==> src/rtl/sevenseg_pkg.sv <==
// Shared types and constants for the two-digit seven-segment scanner.
// Leading-zero blanking is selected with SEVENSEG_BLANK_LEADING_ZERO_EN.
package sevenseg_pkg;

    localparam int DIV_DEFAULT = 50000;

    typedef enum logic [1:0] {
        S_IDLE = 2'd0,
        S_CONV = 2'd1,
        S_DONE = 2'd2
    } state_e;

    // Active-low patterns ordered {g,f,e,d,c,b,a}
    localparam logic [6:0] SEG_0     = 7'b1000000;
    localparam logic [6:0] SEG_1     = 7'b1111001;
    localparam logic [6:0] SEG_2     = 7'b0100100;
    localparam logic [6:0] SEG_3     = 7'b0110000;
    localparam logic [6:0] SEG_4     = 7'b0011001;
    localparam logic [6:0] SEG_5     = 7'b0010010;
    localparam logic [6:0] SEG_6     = 7'b0000010;
    localparam logic [6:0] SEG_7     = 7'b1111000;
    localparam logic [6:0] SEG_8     = 7'b0000000;
    localparam logic [6:0] SEG_9     = 7'b0010000;
    localparam logic [6:0] SEG_BLANK = 7'b1111111;

    localparam logic [1:0] AN_ONES = 2'b10;
    localparam logic [1:0] AN_TENS = 2'b01;
    localparam logic [1:0] AN_OFF  = 2'b11;

endpackage

==> src/rtl/seg_decode.sv <==
// Combinational BCD digit to active-low seven-segment pattern.
// Codes above 9 decode to a blank digit.
module seg_decode
    import sevenseg_pkg::*;
(
    input  logic [3:0] bcd,
    output logic [6:0] seg
);

    always_comb begin
        seg = SEG_BLANK;
        case (bcd)
            4'd0: seg = SEG_0;
            4'd1: seg = SEG_1;
            4'd2: seg = SEG_2;
            4'd3: seg = SEG_3;
            4'd4: seg = SEG_4;
            4'd5: seg = SEG_5;
            4'd6: seg = SEG_6;
            4'd7: seg = SEG_7;
            4'd8: seg = SEG_8;
            4'd9: seg = SEG_9;
            default: seg = SEG_BLANK;
        endcase
    end

endmodule

==> src/rtl/sevenseg_scan.sv <==
// Converts a 5-bit adder result to two BCD digits and time-multiplexes them on a display.
// Define SEVENSEG_BLANK_LEADING_ZERO_EN to blank a zero tens digit.
module sevenseg_scan
    import sevenseg_pkg::*;
#(
    parameter int DIV = DIV_DEFAULT
) (
    input  logic       clk,
    input  logic       rst,
    input  logic [3:0] sum,
    input  logic       cout,
    input  logic       load,
    output logic       busy,
    output logic       done,
    output logic [6:0] seg,
    output logic [1:0] an,
    output state_e     dbg_state
);

    localparam int DW = (DIV > 1) ? $clog2(DIV) : 1;
    localparam logic [DW-1:0] DIV_LAST = DW'(DIV - 1);

    // Handshake: load is accepted only in IDLE (busy low); a load seen while
    // busy is dropped. done pulses for one cycle when the new digits are latched.
    state_e        state_q, state_d;
    logic [12:0]   shift_q, shift_d;     // {tens, ones, binary} double-dabble register
    logic [2:0]    bit_cnt_q, bit_cnt_d;
    logic [1:0]    tens_q, tens_d;
    logic [3:0]    ones_q, ones_d;
    logic [DW-1:0] div_q, div_d;
    logic          sel_q, sel_d;         // 0 = ones slot, 1 = tens slot
    logic          live_q, live_d;
    logic [6:0]    seg_q, seg_d;
    logic [1:0]    an_q, an_d;

    logic [3:0]    tens_adj, ones_adj;
    logic [3:0]    digit;
    logic [6:0]    dec_seg;
    logic          refresh;
    logic          blank;

    seg_decode u_seg_decode (
        .bcd (digit),
        .seg (dec_seg)
    );

    always_comb begin
        state_d   = state_q;
        shift_d   = shift_q;
        bit_cnt_d = bit_cnt_q;
        tens_d    = tens_q;
        ones_d    = ones_q;
        div_d     = div_q;
        sel_d     = sel_q;
        live_d    = 1'b1;
        seg_d     = seg_q;
        an_d      = an_q;
        refresh   = 1'b0;
        blank     = 1'b0;

        tens_adj = (shift_q[12:9] >= 4'd5) ? shift_q[12:9] + 4'd3 : shift_q[12:9];
        ones_adj = (shift_q[8:5] >= 4'd5) ? shift_q[8:5] + 4'd3 : shift_q[8:5];

        case (state_q)
            S_IDLE: begin
                if (load) begin
                    shift_d   = {8'd0, cout, sum};
                    bit_cnt_d = 3'd0;
                    state_d   = S_CONV;
                end
            end
            S_CONV: begin
                shift_d   = {tens_adj[2:0], ones_adj, shift_q[4:0], 1'b0};
                bit_cnt_d = bit_cnt_q + 3'd1;
                if (bit_cnt_q == 3'd4) begin
                    state_d = S_DONE;
                end
            end
            S_DONE: begin
                tens_d  = shift_q[10:9];
                ones_d  = shift_q[8:5];
                state_d = S_IDLE;
            end
            default: state_d = S_IDLE;
        endcase

        if (live_q) begin
            if (div_q == DIV_LAST) begin
                div_d   = '0;
                sel_d   = ~sel_q;
                refresh = 1'b1;
            end else begin
                div_d = div_q + 1'b1;
            end
        end else begin
            // First edge out of reset lights the ones digit immediately.
            refresh = 1'b1;
        end

        // Digits come from the _d values so a copy landing on a slot edge shows at once.
        digit = sel_d ? {2'b00, tens_d} : ones_d;
`ifdef SEVENSEG_BLANK_LEADING_ZERO_EN
        blank = sel_d && (tens_d == 2'd0);
`else
        blank = 1'b0;
`endif

        if (refresh) begin
            seg_d = blank ? SEG_BLANK : dec_seg;
            an_d  = blank ? AN_OFF : (sel_d ? AN_TENS : AN_ONES);
        end
    end

    always_ff @(posedge clk) begin
        if (rst) begin
            state_q   <= S_IDLE;
            shift_q   <= '0;
            bit_cnt_q <= '0;
            tens_q    <= '0;
            ones_q    <= '0;
            div_q     <= '0;
            sel_q     <= 1'b0;
            live_q    <= 1'b0;
            seg_q     <= SEG_BLANK;
            an_q      <= AN_OFF;
        end else begin
            state_q   <= state_d;
            shift_q   <= shift_d;
            bit_cnt_q <= bit_cnt_d;
            tens_q    <= tens_d;
            ones_q    <= ones_d;
            div_q     <= div_d;
            sel_q     <= sel_d;
            live_q    <= live_d;
            seg_q     <= seg_d;
            an_q      <= an_d;
        end
    end

    assign busy      = (state_q == S_CONV);
    assign done      = (state_q == S_DONE);
    assign seg       = seg_q;
    assign an        = an_q;
    assign dbg_state = state_q;

endmodule

==> config.mk <==
export PLATFORM = ihp-sg13g2
export DESIGN_NAME = sevenseg_scan
export DESIGN_NICKNAME = d
export VERILOG_FILES = /design/src/rtl/sevenseg_pkg.sv /design/src/rtl/seg_decode.sv /design/src/rtl/sevenseg_scan.sv
export SDC_FILE = /design/constraint.sdc
export NUM_CORES = 1
export LEC_CHECK = 0
export ABC_AREA = 1
export BUFFER_PORTS_ARGS = -buffer_cell sg13g2_buf_2
export CELL_PAD_IN_SITES_DETAIL_PLACEMENT = 0
export CELL_PAD_IN_SITES_GLOBAL_PLACEMENT = 1
export CORE_UTILIZATION = 47
export DETAILED_ROUTE_END_ITERATION = 6
export GPL_TIMING_DRIVEN = 0
export PLACE_DENSITY = 0.83
export REMOVE_ABC_BUFFERS = 1
export SLEW_MARGIN = 20
export SYNTH_ARGS = -nofsm -noshare
export SYNTH_HDL_FRONTEND = slang
export SYNTH_HIERARCHICAL = 1
export SYNTH_SLANG_ARGS = --single-unit
export TNS_END_PERCENT = 10
==> constraint.sdc <==
create_clock -name clk -period 2 [get_ports clk]
set_input_delay 0.6 -clock clk [delete_from_list [all_inputs] [get_ports clk]]
set_output_delay 0.6 -clock clk [all_outputs]
set_load 0.02 [all_outputs]
; Yosys cells after proc, flatten, opt, wreduce, memory -nomap -nowiden
; Memory sizes are Yosys's and may differ from the RTL's. A register that Yosys moved wholly into a read port is not among the register bits.
; Cells that the tools add are included.
[word_totals]
register_bits = 44
rom_bits = 112
inputBits = 8
out_inout_bits = 13
n_memories = 1
[mem_list]
columns = name, words, word_bits, rd, rd_clocked_by_memory_dff, wr, line_no
row1 = (name not given), 16, 7, 1, 1, 0, seg_decode.sv:12  ; case (bcd)
[op_classes]
n_addsub = 4
n_lt_le_gt_ge = 2
eq_ne = 6
mux = 19
bitwise_logic = 1
reduce_logical = 4
[ops]
columns = cell, count
row1 = $pmux 13 s2, 1
row2 = $add 16x1->16 const B, 1
row3 = $eq 16x16->1 const B, 1
row4 = $mux 16, 1
row5 = $mux 13, 1
row6 = $mux 4, 3
row7 = $ge 4x3->1 const B, 2
row8 = $mux 2, 4
row9 = $mux 3, 2
row10 = $pmux 3 s2, 1
row11 = $mux 1, 5
row12 = $add 4x2->4 const B, 1
row13 = $pmux 2 s2, 1
row14 = $reduce_and 2->1, 2
row15 = $add 3x1->3 const B, 1
row16 = $add 3x2->3 const B, 1
row17 = $eq 3x3->1 const B, 1
row18 = $eq 2x1->1 const B, 1
row19 = $eq 2x2->1 const B, 1
row20 = $logic_not 2->1, 1
row21 = $ne 2x1->1 const B, 1
row22 = $ne 2x2->1 const B, 1
row23 = $reduce_bool 2->1, 1
row24 = $not 1->1, 1

; Depth between registers and ports, before layout
; Gate-level depths: netlist (run 1).
[logic_depth]
depth_word = 4
ltp_mapped = 16
depth_no_buf = 16

; By module
; Netlist (run 1), hierarchy kept.
[modules_own_cells]
columns = module, instances, cells_each, area_each_um2, seq_area_each_um2
row1 = sevenseg_scan, 1, 306, 4637.6, 2498.4
row2 = seg_decode, 1, 27, 224.9, 0.0

; Worst setup path before layout (run 1)
; OpenSTA, ideal clock, no wires.
[synth_path]
kind = register -> register
start = reg live_q
end = reg seg_q[3] (netlist: seg[3])
t_arrival_ps = 1273
required_time_ps = 1878
slack_ps = 605
path_stages_with_launch = 15
synth_period_minus_slack_ps = 1395
cell_sequence = dfrbpq_1 inv_4 nor2_1 nand2_1 nor3_2 nand2_2 xnor2_1 nand2_1 nand2_1 xor2_1 nand2_1 nand2_1 nand2_1 a21oi_1 o21ai_1
[synth_between]
elab_chain_cells = 2
[synth_rtl]
columns = element, line_no
row1 = "start, declared", sevenseg_scan.sv:32  ; logic live_q, live_d;
row2 = "start signal, assigned", sevenseg_scan.sv:134  ; live_q <= live_d;
row3 = $mux 1, sevenseg_scan.sv:87  ; if (live_q) begin
row4 = $mux 4, sevenseg_scan.sv:101  ; digit = sel_d ? {2'b00, tens_d} : ones_d;
row5 = via digit[1], sevenseg_scan.sv:37  ; logic [3:0] digit;
row6 = "end, declared", sevenseg_scan.sv:33  ; logic [6:0] seg_q, seg_d;
; The timed path passes the listed nets, and every way through them passes these cells.
; A chain may end at the register's enable or synchronous reset.

==> impl_metrics.yaml, run 1 <==
outcome:
  status: "completed"
worst_setup_path:
  crit_type: "primary input to flop"
  critPathMaxFanout: 8
  worstPathArrival_ns: 1.86
  cp-start-kind: "primary input"
  end_kind: "flop"
  crit_required_ns: 2.11
timing:
  slew_violations: 0
  period_needed_ns: 1.75
  hold_viol_final: 0
  layout_setup_ws_ns: 0.250
  finalCritPeriodShare_pct: 87.5
  setup_viol_count_final: 0
  drv_fanout: 0
  slew_headroom_pct: 91.8
  fmax_mhz: 572
  hold-worst-slack_ns: 0.293
  rsz0062_at_grt: "false"
  worstMarginPinSlew_ns: 0.206
  skew_ns: 0.00679
cts:
  insertion_delay_ns: 0.24
  cts_max_level: 3
  tritoncts: "done"
  clock_tree.buffer_depth: 2
  cts.sink_count: 51
  cts_setup_buffers: 0
  cts_hold_buffers: 0
  ctsResizeCount: 0
  cts_buffers: 9
  root_buffer: "buf_4"
  clkTransAtPathRegs_ns: 0.05
routing:
  drtPass1Iterations: 4
  wl_um: 7600
  via_per_inst: 5.18
  routed-wl-metal3_um: 3250
  wl_metal4_um: 36
  postRouteAntennaNets: 0
  wl_metal2_um: 4310
  drc_errors: 0
  wl_per_cell_um: 18.0
  vias: 2190
  drtIter0Drc: 143
run:
  max-cap-violations: 0
die:
  initial_core_util_pct: 48.9
  die_area_um2: 18700
  tapcell.inserted: 0
  row_count: 26
  core-area_um2: 9950
  fp.dieH_um: 137
  io_pins: 21
  fp.dieW_um: 137
yosys:
  yosysTopAreaCellShare_pct: 51.4
  synth_cell_types: 26
  synth_area_per_cell_um2: 14.6
  synth-seq-area-share_pct: 51.4
  synth_most_common_cell: "nand2_1"
  synth_commonest_cells: "nand2_1 (53), dfrbpq_1 (51), a21oi_1 (48)"
  ys_ff_latch: 51
  yosys_warnings: 4
  synth_cells: 333
  synth_ff_type: "dfrbpq_1"
  synthTopCellsByArea: "dfrbpq_1 (51%), a21oi_1 (9.0%), nand2_1 (7.9%), nor2_1 (6.1%), o21ai_1 (4.1%)"
  synthesis.area_um2: 4860
  yosysTopAreaCell: "dfrbpq_1"
placement:
  hpwl_um: 5820
  dp_slack_ns: -0.00506
  io_buffers: 20
  gp_congestion: 0.466
global_routing:
  overflow: 0
  grt_pass1_wl_um: 12900
  grt_antenna_before_repair: 0
  grt_max_degree: 9
  grt_pass1_vias: 2253
  grt_usage_pct: 6.21
power_and_ir_drop:
  p_leak_nw: 286
  p_per_area_nw_per_um2: 341
  power.total_mw: 1.90
  ir_worst_vdd_v: 0.00248
final_layout:
  nets: 428
  drive_gt1_share_pct: 11.6
  syn2layout_area_growth_pct: 14.9
  antenna_cells: 0
  final_util_pct: 56.1
  fill_cells: 593
worst_hold_path:
  min_path_type: "flop to flop"
worst paths after layout:
path	slack [ns]	startpoint	endpoint	cells past startpoint
worst max register to register	0.38	live_q	seg[3]	14
worst min register to register	0.29	bit_cnt_q[2]	bit_cnt_q[2]	1
worst max-delay path	0.25	rst	div_q[8]	9
worst min-delay path	0.29	bit_cnt_q[2]	bit_cnt_q[2]	1
kinds of logic after synthesis:
family / share of synthesized area (%)
and+or+nand+nor: 26.5
xor gates and xnor gates: 2.09
AOI/OAI and AO/OA: 13.5
other: 0.149
DFF: 51.4
buffers and inverters: 6.42
metrics by stage:
stage               cell area [µm²]  setup TNS (ns)  instances
floorplan                      5130               0        373
global placement               5310               0        393
detailed placement             5430        -0.00509        409
CTS                            5580               0        423
global route                   5580               0        423
finish                         5580               0        423
critical path: stages:
cell	delay [ns]
buf_2	0.06
buf_1	0.15
buf_1	0.20
buf_1	0.18
inv_1	0.11
buf_1	0.18
buf_1	0.22
nand2b_1	0.09
a21oi_1	0.07
sequential cells by signal, indices dropped and copies added (netlist names):
name / count
tens_q: 2
live_q: 1
bit_cnt_q: 3
div_q: 16
an: 2
shift_q: 13
dbg_state: 2
seg: 7
sel_q: 1
ones_q: 4
layout make-up:
type / instances / area (µm²) / share of cell area, %
Clock buffer: 9 / 131 / 2.34
Multi-Input combinational cell: 234 / 2040 / 36.6
Inverter: 37 / 216 / 3.87
Clock inverter: 5 / 27.2 / 0.487
Tie cell: 51 / 370 / 6.63
Sequential cell: 51 / 2500 / 44.7
Timing Repair Buffer: 36 / 298 / 5.33
report_power, final:
group	internal (mW)	switching, mW
sequential	1.39	0.0120
clock	0.173	0.224
combinational	0.0314	0.0690
layout by cell type, fill, tap and decap left out, types with 11 or more instances in the layout:
cell and count:
a21oi_1 48, buf_1 16, buf_2 20, dfrbpq_1 51
inv_1 38, nand2_1 53, nand3_1 11, nor2_1 41
nor3_1 12, o21ai_1 22, tiehi 51
metal layers:
layer | vias to the layer above | track usage (%) | part of all wire, %
Metal1 | 1241 | - | -
Metal2 | 940 | 16.3 | 57
Metal3 | 9 | 9.37 | 43
Metal4 | 0 | 0 | 0.47
Metal5 | - | 0 | 0
No activity file was read; power rests on OpenSTA's default activity.
==> inputs of run 2 (changes only) <==
ABC_AREA = not set   (was 1)
CORE_UTILIZATION = 48   (was 47)
CTS_CLUSTER_SIZE = 6   (was not set)
PLACE_DENSITY = 0.84   (was 0.83)
==> impl_metrics.yaml, run 2 <==
outcome:
  status: "completed"
yosys:
  synth_area_per_cell_um2: 16.6
  synth_most_common_cell: "dfrbpq_1"
  synth_cell_types: 27
  synthXorXnorAreaFrac_pct: 4.65
  synth_compound_gate_area_share_pct: 8.94
  synth-seq-area-share_pct: 53.3
  synth_ff_type: "dfrbpq_1"
  synth_cells: 283
  synth_mux_area_share_pct: 3.95
  yosys.area_share.simple_pct: 26.7
  yosysTopAreaCell: "dfrbpq_1"
  synth_comb_area_leader: "simple AND/OR/NAND/NOR gates"
  synth_commonest_cells: "dfrbpq_1 (51), nand2_1 (45), nor2_1 (43)"
  yosysTopAreaCellShare_pct: 53.3
  ys_ff_latch: 51
  synthTopCellsByArea: "dfrbpq_1 (53%), nand2_1 (7.0%), nor2_1 (6.7%), a21oi_1 (3.5%), nand3_1 (3.1%)"
  yosys_warnings: 4
  synthesis.area_um2: 4690
global_routing:
  grt_pass1_wl_um: 11400
  grt_usage_pct: 5.62
  grt_pass1_vias: 2029
  overflow: 0
  grt_antenna_before_repair: 0
  grt_max_degree: 9
placement:
  dpl_cell_area_um2: 5260
  hpwl_um: 5120
  dp_cells: 357
  io_buffers: 20
  dp_slack_ns: -0.0176
  gp_congestion: 0.484
timing:
  setup_viol_count_final: 0
  fmax_mhz: 540
  worstMarginPinSlew_ns: 0.328
  period_needed_ns: 1.85
  hold_viol_final: 0
  finalCritPeriodShare_pct: 92.6
  slew_headroom_pct: 86.9
  skew_ns: 0.00508
  slew_violations: 0
  fin_setup_tns_ns: 0
  drv_fanout: 0
  hold-worst-slack_ns: 0.300
  layout_setup_ws_ns: 0.149
power_and_ir_drop:
  ir_worst_vdd_v: 0.00350
  p_leak_nw: 253
  power.total_mw: 1.90
  p_per_area_nw_per_um2: 343
cts:
  cts_max_level: 3
  tritoncts: "done"
  insertion_delay_ns: 0.23
  cts_buffers: 9
  clkTransAtPathRegs_ns: 0.05
  clock_tree.buffer_depth: 2
  root_buffer: "buf_4"
  cts_hold_buffers: 0
  cts.sink_count: 51
final_layout:
  nets: 392
  final_area_um2: 5540
  antenna_cells: 0
  fill_cells: 518
  syn2layout_area_growth_pct: 18.1
  layout_common_cells: "tiehi (51), dfrbpq_1 (50), nand2_1 (45)"
  regMostFlops: "div_q"
  final_common_cell: "tiehi"
  layoutNonFillerInstCount: 387
  drive_gt1_share_pct: 9.04
  final_util_pct: 59.5
  largest_reg_flops: 16
worst_setup_path:
  worstPathArrival_ns: 1.96
  crit_slowest_cell: "dfrbpq_1"
  crit_chain: "nand4_1, nor4_2, nand3_1, xor2_1, buf_2, mux4_1, and2_2, o21ai_1, nand3_1, nand2_1, nand3_1"
  path_buf_inv: 1
  crit_path_max_incr_delay_ns: 0.23
  cp-start-kind: "flop"
  end_kind: "flop"
  critPathMaxFanout: 7
  crit_family: "simple AND/OR/NAND/NOR gates"
  cpMostUsedCell: "nand3_1"
  crit_type: "flop to flop"
  crit_required_ns: 2.11
routing:
  via_per_inst: 5.37
  wl_um: 6970
  vias: 2079
  drtIter0Drc: 83
  drtPass1Iterations: 4
  postRouteAntennaNets: 0
  wl_per_cell_um: 18.0
  drc_errors: 0
die:
  io_pins: 21
  fp.dieH_um: 134
  die_area_um2: 17900
  row_count: 25
  core-area_um2: 9300
  fp.dieW_um: 134
  initial_core_util_pct: 50.4
  tapcell.inserted: 0
run:
  max-cap-violations: 0
worst_hold_path:
  min_path_type: "flop to flop"
==> run 2: per-layer routing <==
metal | track usage (%) | up-vias | wire length (µm)
Metal1 | - | 1160 | -
Metal4 | 0 | 0 | 72
Metal3 | 9.31 | 20 | 3170
Metal2 | 13.7 | 899 | 3720
Metal5 | 0 | - | 0
==> run 2: cell type report <==
class                           count  area, µm²  share of cell area (%)
Sequential cell                    51       2500                    45.2
Clock buffer                        9        131                    2.36
Clock inverter                      5       27.2                   0.492
Multi-Input combinational cell    214       2070                    37.4
Inverter                            9       49.0                   0.885
Tie cell                           51        370                    6.69
Timing Repair Buffer               48        386                    6.98
==> run 2: worst paths after layout <==
path,startpoint,depth (start not counted),endpoint,slack (ns)
setup reg to reg,div_q[2],11,seg[6],0.15
hold / removal,div_q[11],2,div_q[11],0.30
hold reg to reg,div_q[11],2,div_q[11],0.30
setup / recovery,div_q[2],11,seg[6],0.15
==> run 2: worst min-delay path: stages, from the launching register on <==
cell and delay [ns]:
dfrbpq_1 0.19, a21oi_1 0.05, nor3_1 0.03
==> run 2: power breakdown <==
group | switching (mW) | internal, mW | total [mW]
logic | 0.0602 | 0.0346 | 0.0948
registers | 0.0130 | 1.39 | 1.41
clock network | 0.225 | 0.173 | 0.398
==> run 2: logic make-up after synthesis <==
kind of cell / Yosys count
XOR/XNOR: 15
flip-flops: 51
buffers and inverters: 17
AND/OR/NAND/NOR: 148
AO/OA/AOI/OAI: 43
other: 1
multiplexers: 8
==> run 2: what timing repair did <==
action                     CTS  global route
setup endpoints to repair    4             7
pin swaps                    1             3
resized for setup            0             1
setup buffers                3            13
